**src/rtl/regfile_cmd_ctrl.sv**
```systemverilog
// UART command front-end: decodes write (0xAA, addr, data) and read (0xBB, addr)
// byte sequences into register-file strobes and returns read data to the UART TX.
module regfile_cmd_ctrl #(
  parameter int unsigned Data_bus_width    = 8,
  parameter int unsigned Address_bus_width = 4
) (
  input  logic                         CLK,
  input  logic                         RST,
  input  logic [Data_bus_width-1:0]    RX_P_DATA,
  input  logic                         RX_D_VLD,
  input  logic [Data_bus_width-1:0]    RdData,
  input  logic                         TX_Busy,
  output logic [Address_bus_width-1:0] Address,
  output logic [Data_bus_width-1:0]    WrData,
  output logic                         WrEn,
  output logic                         RdEn,
  output logic [Data_bus_width-1:0]    TX_P_DATA,
  output logic                         TX_D_VLD
);

  localparam int unsigned DW = Data_bus_width;
  localparam int unsigned AW = Address_bus_width;

  localparam logic [DW-1:0] WR_CMD = DW'(8'hAA);
  localparam logic [DW-1:0] RD_CMD = DW'(8'hBB);

  typedef enum logic [2:0] {
    IDLE,
    WR_ADDR,
    WR_DATA,
    RD_ADDR,
    RD_WAIT,
    RD_CAPT,
    TX_SEND
  } state_e;

  state_e          state_q, state_d;
  logic [AW-1:0]   wr_addr_q, wr_addr_d;
  logic [AW-1:0]   address_q, address_d;
  logic [DW-1:0]   wr_data_q, wr_data_d;
  logic            wr_en_q, wr_en_d;
  logic            rd_en_q, rd_en_d;
  logic [DW-1:0]   tx_data_q, tx_data_d;
  logic            tx_vld_q, tx_vld_d;

  // State and output registers
  always_ff @(posedge CLK or posedge RST) begin
    if (RST) begin
      state_q   <= IDLE;
      wr_addr_q <= '0;
      address_q <= '0;
      wr_data_q <= '0;
      wr_en_q   <= 1'b0;
      rd_en_q   <= 1'b0;
      tx_data_q <= '0;
      tx_vld_q  <= 1'b0;
    end else begin
      state_q   <= state_d;
      wr_addr_q <= wr_addr_d;
      address_q <= address_d;
      wr_data_q <= wr_data_d;
      wr_en_q   <= wr_en_d;
      rd_en_q   <= rd_en_d;
      tx_data_q <= tx_data_d;
      tx_vld_q  <= tx_vld_d;
    end
  end

  // Next-state and next-output decode; strobes default low, data holds
  always_comb begin
    state_d   = state_q;
    wr_addr_d = wr_addr_q;
    address_d = address_q;
    wr_data_d = wr_data_q;
    wr_en_d   = 1'b0;
    rd_en_d   = 1'b0;
    tx_data_d = tx_data_q;
    tx_vld_d  = 1'b0;

    case (state_q)
      IDLE: begin
        if (RX_D_VLD) begin
          if (RX_P_DATA == WR_CMD) begin
            state_d = WR_ADDR;
          end else if (RX_P_DATA == RD_CMD) begin
            state_d = RD_ADDR;
          end
        end
      end
      WR_ADDR: begin
        if (RX_D_VLD) begin
          wr_addr_d = RX_P_DATA[AW-1:0];
          state_d   = WR_DATA;
        end
      end
      WR_DATA: begin
        if (RX_D_VLD) begin
          address_d = wr_addr_q;
          wr_data_d = RX_P_DATA;
          wr_en_d   = 1'b1;
          state_d   = IDLE;
        end
      end
      RD_ADDR: begin
        if (RX_D_VLD) begin
          address_d = RX_P_DATA[AW-1:0];
          rd_en_d   = 1'b1;
          state_d   = RD_WAIT;
        end
      end
      // Register file presents RdData on the edge closing this cycle
      RD_WAIT: begin
        state_d = RD_CAPT;
      end
      RD_CAPT: begin
        tx_data_d = RdData;
        state_d   = TX_SEND;
      end
      TX_SEND: begin
        if (!TX_Busy) begin
          tx_vld_d = 1'b1;
          state_d  = IDLE;
        end
      end
      default: begin
        state_d = IDLE;
      end
    endcase
  end

  assign Address   = address_q;
  assign WrData    = wr_data_q;
  assign WrEn      = wr_en_q;
  assign RdEn      = rd_en_q;
  assign TX_P_DATA = tx_data_q;
  assign TX_D_VLD  = tx_vld_q;

endmodule

```
**config.mk**
```make
export PLATFORM = ihp-sg13g2
export DESIGN_NAME = regfile_cmd_ctrl
export DESIGN_NICKNAME = d
export VERILOG_FILES = /design/src/rtl/regfile_cmd_ctrl.sv
export SDC_FILE = /design/constraint.sdc
export NUM_CORES = 1
export LEC_CHECK = 0
export BUFFER_PORTS_ARGS = -buffer_cell sg13g2_buf_2
export CORE_AREA = 20 20 95 98
export DETAILED_ROUTE_END_ITERATION = 7
export DIE_AREA = 0 0 115 118
export PLACE_DENSITY = 0.78
export SLEW_MARGIN = 20
export SYNTH_ARGS = -nofsm -noshare
export SYNTH_HDL_FRONTEND = slang
export SYNTH_SLANG_ARGS = --single-unit
```
**constraint.sdc**
```tcl
create_clock -name CLK -period 0.85 [get_ports CLK]
set_input_delay 0.17 -clock CLK [delete_from_list [all_inputs] [get_ports CLK]]
set_output_delay 0.17 -clock CLK [all_outputs]
set_load 0.01 [all_outputs]
```
==> impl_results.md, run 1 <==
- Slew Limit Fails: 0
- Port bufs: 42
- Area Growth Syn to Fin: 29.1%
- Total CTS buffers: 9
- Peak Freq: roughly 1100 MHz
- Critical path class: reg -> reg
- Max-Cap Viols: 0
- Die area: around 0.014 mm2
- Clock sink total: 30
- Worst Path Arrival: 1.00 ns
- Critical path launch point: state_q[1]
- Flop and latch count out of synthesis: 30
- Crit path max fanout: 4
- Synth Instances: 96
- Actual transition at the worst max-transition pin: ~0.22 ns
- Setup violators final: 9
- Routed Antenna Nets: 0
- Sw Pwr: 1.24 mW
- Min Clock Period, post-route: slightly below 0.9 ns
- Antenna cells: 0
- Hold_sp: RdData[5]
- Drt pass-1 iters: 4
- Top cell type's share of synthesized area: slightly above 60%
- Syn Nets: ~120
- Clk slew on worst S/H paths: approximately 0.04 ns
- CP top delay family: multiplexers
- I/O Pins: between 40 and 50
- Synth top area cells: dfrbpq_1, mux2_1, mux2_2
- Initial antenna violation count: 0
- Total Routing Usage GR: 5.14%
- Post-synth top area cell: dfrbpq_1
- Seq pwr share: between 50% and 60%
- Worst Path Required: about 0.95 ns
- Max-fanout violation count: 0
- Largest family of logic cells by synthesized area: multiplexers
- DR WL/cell: approximately 26 um
- Nets@finish: 190
- Max IR drop VDD: about 12 mV
- Max-slew headroom: slightly above 90%
- Clk Latency, worst-skew pair: between 0.2 and 0.25 ns
- Sequential share of the synthesized area: approximately three fifths
- Synth warn: 1
- Clock root buffer: buf_4
- Compound-cell area share of the yosys netlist: between 3 and 4%
- Hold bufs inserted after CTS: 0
- Clk buf depth: 2
- Tap cell count: 0
- Initial Utilization: a little under half
- Logic pwr share: a little under a third
- Startpoint types: flip-flop
- Crit-path cells: nor2b_2, buf_1, nand2_2, mux2_1, mux2_2
- Placer Congestion: just over 0.5
- Row cnt: 19
- Failing checks: setup timing
- Aggregate negative setup slack: -0.220 ns
- Clock share of power: approximately 15%
- DR DRC count: 0
- Vias: roughly 950
- Mux contribution to synthesized area: between 20 and 25%
- Cell-internal power: 4.30 mW
- First-pass GRT wire length: 7230 um
- Total grt overflow: 0
- Initial DRC Count: 40
- Share of layout cells above drive strength 1: a little under 40%
- Worst r2r src: state_q[1]
- Final Hold Vio Count: 0
- Post-synthesis xor/xnor area fraction: less than 1%
- Largest stage delay on the critical path: 0.19 ns
- Final worst-path cycle share: 105%
- Crit path buffers/inverters: 1
- CTS tree: done
- RSZ-0062 raised after global routing: yes
- Die H: 118 um
- Hold Crit Class: in -> reg
- Distinct cells, synth: 24
- Mapped cell area: about 0.0024 mm2
- Total wire length: ~4600 um
- Place WS: -0.104 ns
- Skew final: 0.00444 ns
- Die Width: ~120 um
- CP endpoint kind: flip-flop
- Filler Cells Inserted: just under 300
- Status: finished, violations left
- DR vias/cell: 5.41
- Mean Syn Cell Area: ~25 um2
- Simple-Gate Fraction of Synth Area: a little under a tenth
- Lkg Pwr: roughly 160 nW
- Pin count of the biggest net entering global routing: 9
- Placed wire-length estimate: roughly 3600 um
- Sw frac: between 20% and 30%
- Power Dens Cells: roughly 1800 mW/mm2
- Final worst slack: -0.0426 ns
- Utilization after layout: approximately three fifths
- Vias in the first global route: approximately 1100
- Htree depth: 3
- Slowest CP cell: dfrbpq_2
- Core area: 0.00534 mm2
==> flip-flops by register name, summed over array words and instances, names as in the netlist <==
register	flops
Address	4
WrData	8
state_q	3
WrEn	1
wr_addr_q	4
TX_D_VLD	1
TX_P_DATA	8
RdEn	1
==> layout by cell type, fill, tap and decap left out, types with 2 or more instances in the layout <==
cell       n
buf_2     45
dfrbpq_1  28
mux2_1    25
buf_1     24
buf_4     10
inv_1      4
mux2_2     4
nor2b_1    4
nor2_1     3
nor2b_2    2
nand2_2    2
o21ai_1    2
and3_1     2
a21o_1     2
and2_1     2
nand4_1    2
a21oi_1    2
buf_8      2
dfrbpq_2   2
==> per-stage QoR <==
stage	power [mW]	cell area (um2)	hold WS, ns	cells
after global placement	4.59	2880	0.306	155
after CTS	5.57	3120	0.131	174
final	5.53	3120	0.138	175
after detailed placement	4.65	2880	0.310	155
after global routing	5.82	3120	0.115	175
after floorplan	4.06	2420	0.274	96
==> kinds of logic (layout without fill, tap and decap cells) <==
| group | count (synthesis) | in the layout |
|---|---|---|
| simple gates | 22 | 22 |
| xor+xnor | 1 | 1 |
| compound gates | 7 | 7 |
| flops | 30 | 30 |
| mux | 29 | 29 |
| buf+inv | 7 | 86 |
==> final timing paths <==
check / endpoint / slack, ns / cells after the start
worst max register to register: Address[0] / -0.04 / 5
worst min register to register: TX_P_DATA[5] / 0.32 / 1
worst min-delay path: TX_P_DATA[5] / 0.14 / 2
min in group asynchronous: wr_addr_q[0] / 0.33 / 3
worst max-delay path: Address[0] / -0.04 / 5
max in group asynchronous: TX_P_DATA[3] / 0.40 / 3
==> repair_timing <==
item                       CTS  global route
pin swaps                    2             0
gates resized for setup      5             0
setup buffers                4             1
setup endpoints to repair   26            23
==> final cells by class <==
class                      instances  area [um2]  area share (%)
timing repair buffer              67         608            19.5
clock inverter                     2        10.9           0.349
inverter                           3        18.1           0.581
sequential                        30        1470            47.2
clock buffer                      14         167            5.35
multi-input combinational         59         846            27.1
==> per-layer routing <==
metal / routed length [um] / track usage, %
Metal3: 1910 / 7.79
Metal2: 2670 / 13.3
Metal5: 0 / 0
Metal4: 35 / 0
==> synthesized netlist by cell type <==
cell type	count
a21o_1	2
a21oi_1	2
a221oi_1	1
and2_1	2
and3_1	2
buf_16	1
buf_2	2
buf_8	1
dfrbpq_1	30
inv_1	3
mux2_1	25
mux2_2	4
nand2_2	2
nand2b_1	1
nand3_1	1
nand3b_1	1
nand4_1	2
nor2_1	3
nor2_2	1
nor2b_1	4
nor2b_2	2
nor3_1	1
o21ai_1	2
xnor2_1	1
==> power by group through the flow <==
stage,logic (mW),clock network [mW],registers (mW)
finish,1.66,0.814,3.06
detailed placement,1.58,0,3.08
floorplan,0.926,0,3.13
CTS,1.68,0.829,3.06
global route,1.81,0.899,3.11
global placement,1.54,0,3.05
==> worst register-to-register path, stage by stage, from the launching register on <==
cell and delay (ns):
dfrbpq_2 0.19, nor2b_2 0.13, buf_1 0.09, nand2_2 0.09, mux2_1 0.14, mux2_2 0.13
Power figures use the tool's default switching activity.
==> inputs of run 2 (changes only) <==
- BUFFER_PORTS_ARGS: -buffer_cell sg13g2_buf_2 -> not set
- DONT_BUFFER_PORTS: not set -> 1
- MAX_ROUTING_LAYER: not set -> Metal4
- PLACE_DENSITY: 0.78 -> 0.68
==> impl_results.md, run 2 (synthesis gave the netlist of run 1 again) <==
- Final Hold Vio Count: 0 (unchanged)
- Power Dens Cells: 1910 mW/mm2 (+7.7%)
- Routed Antenna Nets: 0 (unchanged)
- Drt pass-1 iters: 4 (unchanged)
- Placed wire-length estimate: 3170 um (-13%)
- Initial DRC Count: 30 (-25%)
- Max-slew headroom: 94.6% (+3.5 points)
- Core area: 0.00534 mm2 (unchanged)
- Crit path max fanout: 7 (+3)
- Max IR drop VDD: 7.97 mV (-34%)
- Critical path class: reg -> reg
- Total CTS buffers: 9 (unchanged)
- Max-Cap Viols: 0 (unchanged)
- Pin count of the biggest net entering global routing: 9 (unchanged)
- Total Routing Usage GR: 5.89% (+0.75 points)
- Nets@finish: 140 (-26%)
- Port bufs: 0 (-100%)
- Vias: 773 (-18%)
- Peak Freq: 1140 MHz (+1.3%)
- Total wire length: 3980 um (-14%)
- Failing checks: setup timing
- Vias in the first global route: 822 (-25%)
- I/O Pins: 43 (unchanged)
- CP endpoint kind: flip-flop
- Min Clock Period, post-route: 0.881 ns (-0.0116 ns)
- First-pass GRT wire length: 5770 um (-20%)
- DR DRC count: 0 (unchanged)
- Status: finished, violations left
- Hold bufs inserted after CTS: 0 (unchanged)
- Antenna cells: 0 (unchanged)
- CTS tree: done
- Hold Crit Class: in -> reg
- Worst Path Arrival: 0.98 ns (-0.02 ns)
- Setup violators final: 6 (-3)
- Clk Latency, worst-skew pair: 0.22 ns (about the same)
- Area Growth Syn to Fin: 10.3%
- Total grt overflow: 0 (unchanged)
- Row cnt: 19 (unchanged)
- Die H: 118 um (unchanged)
- DR WL/cell: 31.8 um (+21%)
- Clk buf depth: 2 (unchanged)
- Commonest cells after routing, fill and taps aside: dfrbpq_1, mux2_1, buf_1, buf_4, buf_2
- Slew Limit Fails: 0 (unchanged)
- Die Width: 115 um (unchanged)
- Clock root buffer: buf_4
- Placed cell area: 0.00244 mm2 (-15%)
- Tap cell count: 0 (unchanged)
- Initial antenna violation count: 0 (unchanged)
- Clk slew on worst S/H paths: 0.04 ns (about the same)
- Htree depth: 3 (unchanged)
- Skew final: 0.00494 ns (+0.000504 ns)
- DR vias/cell: 6.18 (+14%)
- Worst Path Required: 0.95 ns (about the same)
- Aggregate negative setup slack: -0.0594 ns (+0.160 ns)
- Share of layout cells above drive strength 1: 24.8% (-15 points)
- RSZ-0062 raised after global routing: yes
- Final worst-path cycle share: 104% (-1.4 points)
- Total Power: 5.09 mW (-8.0%)
- Placer Congestion: 0.632 (+25%)
- Die area: 0.0136 mm2 (unchanged)
- Final worst slack: -0.0310 ns (+0.0116 ns)
- Place WS: -0.104 ns (-0.000433 ns)
- Max-fanout violation count: 0 (unchanged)
- Commonest non-fill, non-tap cell in the layout: dfrbpq_1
- Startpoint types: flip-flop
- Actual transition at the worst max-transition pin: 0.135 ns (-0.0878 ns)
- Final instance area: 0.00267 mm2 (-15%)
- Lkg Pwr: 184 nW (+17%)
- Filler Cells Inserted: 296 (+0.68%)
- Initial Utilization: 45.3% (unchanged)
- Clock sink total: 30 (unchanged)
## run 2: worst paths after layout
path | startpoint | to | slack (ns) | cells after the start
worst max register to register | state_q[1] | state_q[0] | -0.03 | 5
worst min-delay path | RX_D_VLD | RdEn | 0.06 | 1
worst max-delay path | state_q[1] | state_q[0] | -0.03 | 5
worst min register to register | wr_addr_q[3] | wr_addr_q[3] | 0.32 | 1
min in group asynchronous | RST | TX_P_DATA[0] | 0.14 | 1
max in group asynchronous | RST | state_q[1] | 0.52 | 2
## run 2: critical path, cell delays in order (launching register included)
cell and delay, ns:
dfrbpq_2 0.19, buf_2 0.11, nand3b_1 0.10, a21oi_1 0.10, a21o_1 0.11, mux2_1 0.17
## run 2: stage by stage
step                util, %  hold slack, ns  instances
floorplan                 -           0.274         96
global placement       45.7           0.286        105
detailed placement     45.7           0.289        105
CTS                    49.9          0.0583        125
global route           49.9          0.0576        125
finish                 49.9          0.0642        125
## run 2: repair_timing
| item | 4_1_cts | 5_1_grt |
|---|---|---|
| setup buffers | 4 | 0 |
| endpoints found under the hold margin | 0 | 0 |
| resized for setup | 3 | 1 |
| endpoints found under the setup margin | 24 | 15 |
| pin swaps | 0 | 1 |
## run 2: metal layers
metal	wire length [um]	track usage [%]	vias to the layer above
Metal1	-	-	414
Metal2	2150	10.6	355
Metal5	0	-	-
Metal3	1820	6.83	4
Metal4	12	0	0
## run 2: cell type report
| cell class | instances | area, um2 | share of cell area [%] |
|---|---|---|---|
| clock inverter | 2 | 10.9 | 0.408 |
| clock buffer | 14 | 167 | 6.26 |
| sequential | 30 | 1480 | 55.3 |
| timing repair buffer | 17 | 151 | 5.65 |
| multi-input combinational | 59 | 846 | 31.7 |
| inverter | 3 | 18.1 | 0.680 |
## run 2: power by group
part / switching [mW] / internal [mW] / total, mW
sequential: 0.392 / 2.84 / 3.23
combinational: 0.362 / 0.702 / 1.06
clock: 0.343 / 0.459 / 0.802
total: 1.10 / 4.00 / 5.09
==> inputs of run 3 (changes only) <==
- CORE_AREA: 20 20 95 98 -> 25 25 100 103
- DIE_AREA: 0 0 115 118 -> 0 0 125 128
- MAX_ROUTING_LAYER: Metal4 -> not set
==> impl_results.md, run 3 (synthesis gave the netlist of run 1 again) <==
- Status: finished, violations left
- Pin count of the biggest net entering global routing: 9 (unchanged)
- Vias: 788 (+1.9%)
- Initial DRC Count: 36 (+20%)
- Commonest cells after routing, fill and taps aside: dfrbpq_1, mux2_1, buf_1, buf_4
- Port bufs: 0 (unchanged)
- CTS tree: done
- Initial antenna violation count: 0 (unchanged)
- RSZ-0062 raised after global routing: yes
- Clock root buffer: buf_4
- Antenna cells: 0 (unchanged)
- Core area: 0.00562 mm2 (+5.3%)
- Clk slew on worst S/H paths: 0.04 ns (about the same)
- Total Power: 5.19 mW (+1.9%)
- Actual transition at the worst max-transition pin: 0.219 ns (+0.0833 ns)
- CP top delay family: simple AND/OR/NAND/NOR gates
- Area Growth Syn to Fin: 12.6%
- Drt pass-1 iters: 4 (unchanged)
- Failing checks: setup timing
- DR vias/cell: 6.30 (+1.9%)
- Final instance area: 0.00272 mm2 (+2.1%)
- Max IR drop VDD: 9.94 mV (+25%)
- Final worst-path cycle share: 102% (-1.6 points)
- DR WL/cell: 34.6 um (+8.6%)
- Worst Path Arrival: 0.97 ns (about the same)
- Power Dens Cells: 1910 mW/mm2 (-0.19%)
- Hold bufs inserted after CTS: 0 (unchanged)
- Row cnt: 20 (+1)
- Startpoint types: flip-flop
- Crit-path cells: nor2b_2, nand2_2, nor2_2, buf_2, mux2_1
- Initial Utilization: 43.0% (-2.3 points)
- Placer Congestion: 0.500 (-21%)
- Crit path max fanout: 3 (-4)
- Peak Freq: 1150 MHz (+1.6%)
- Total Routing Usage GR: 3.90% (-2.0 points)
- Commonest non-fill, non-tap cell in the layout: dfrbpq_1
- Nets@finish: 140 (unchanged)
- Largest stage delay on the critical path: 0.19 ns (about the same)
- Total grt overflow: 0 (unchanged)
- Skew final: 0.00715 ns (+0.00220 ns)
- Max-Cap Viols: 0 (unchanged)
- CP endpoint kind: flip-flop
- Share of layout cells above drive strength 1: 25.6% (+0.80 points)
- Vias in the first global route: 851 (+3.5%)
- I/O Pins: 43 (unchanged)
- Worst Path Required: 0.95 ns (about the same)
- Clock sink total: 30 (unchanged)
- Final worst slack: -0.0171 ns (+0.0139 ns)
- Max-slew headroom: 91.3% (-3.3 points)
- Slowest CP cell: dfrbpq_2
- Clk Latency, worst-skew pair: 0.22 ns (about the same)
- Die Width: 125 um (+8.7%)
- Die H: 128 um (+8.5%)
- Routed Antenna Nets: 0 (unchanged)
- Htree depth: 3 (unchanged)
- Clk buf depth: 2 (unchanged)
- Critical path class: reg -> reg
- Setup violators final: 6 (unchanged)
- First-pass GRT wire length: 6310 um (+9.4%)
- Die area: 0.0160 mm2 (+18%)
- Min Clock Period, post-route: 0.867 ns (-0.0139 ns)
- DR DRC count: 0 (unchanged)
- Placed cell area: 0.00247 mm2 (+0.97%)
- Hold Crit Class: in -> reg
- Final Hold Vio Count: 0 (unchanged)
- Total CTS buffers: 9 (unchanged)
- Total wire length: 4320 um (+8.6%)
- Tap cell count: 0 (unchanged)
- Max-fanout violation count: 0 (unchanged)
- Crit path buffers/inverters: 1 (unchanged)
- Slew Limit Fails: 0 (unchanged)
- Lkg Pwr: 197 nW (+7.4%)
- Placed wire-length estimate: 3380 um (+6.7%)
[run 3: path summary, 6_finish.rpt]
| check | slack, ns | startpoint | depth (start not counted) | to |
|---|---|---|---|---|
| setup / recovery | -0.02 | state_q[1] | 5 | WrData[0] |
| min in group asynchronous | 0.12 | RST | 1 | TX_P_DATA[4] |
| hold / removal | 0.06 | RX_D_VLD | 1 | RdEn |
| hold reg to reg | 0.32 | wr_addr_q[1] | 1 | wr_addr_q[1] |
| max in group asynchronous | 0.44 | RST | 2 | TX_P_DATA[6] |
| setup reg to reg | -0.02 | state_q[1] | 5 | WrData[0] |
[run 3: timing repair]
item,4_1_cts,5_1_grt
gates resized for setup,5,2
pin swaps,1,1
endpoints found under the setup margin,21,18
setup buffers,3,2
[run 3: layer usage]
layer | GRT usage [%] | vias up | routed length [um]
Metal1 | - | 417 | -
Metal2 | 10.6 | 368 | 2540
Metal3 | 5.65 | 3 | 1770
Metal4 | 0 | 0 | 10
Metal5 | 0 | - | 0
[run 3: area by class of cell]
class                           count  area [um2]
Multi-Input combinational cell     59         849
Timing Repair Buffer               17         203
Clock buffer                       14         167
Clock inverter                      2        10.9
Sequential cell                    30        1480
Inverter                            3        18.1
Fill cell                         320        2900
[run 3: power by group]
part / internal (mW) / total [mW] / switching (mW)
Combinational: 0.755 / 1.14 / 0.380
Clock: 0.459 / 0.808 / 0.349
Sequential: 2.84 / 3.25 / 0.411
[run 3: metrics by stage]
step	setup slack, ns	setup TNS (ns)	instances	hold slack, ns	util (%)
final	-0.0171	-0.0497	125	0.0603	48.4
after global routing	-0.0661	-0.509	125	0.0388	48.4
after CTS	-0.0260	-0.108	123	0.0573	48.1
after detailed placement	-0.0755	-0.826	104	0.290	43.8
after global placement	-0.0297	-0.387	104	0.288	43.8
after floorplan	-0.0356	-0.285	96	0.274	-
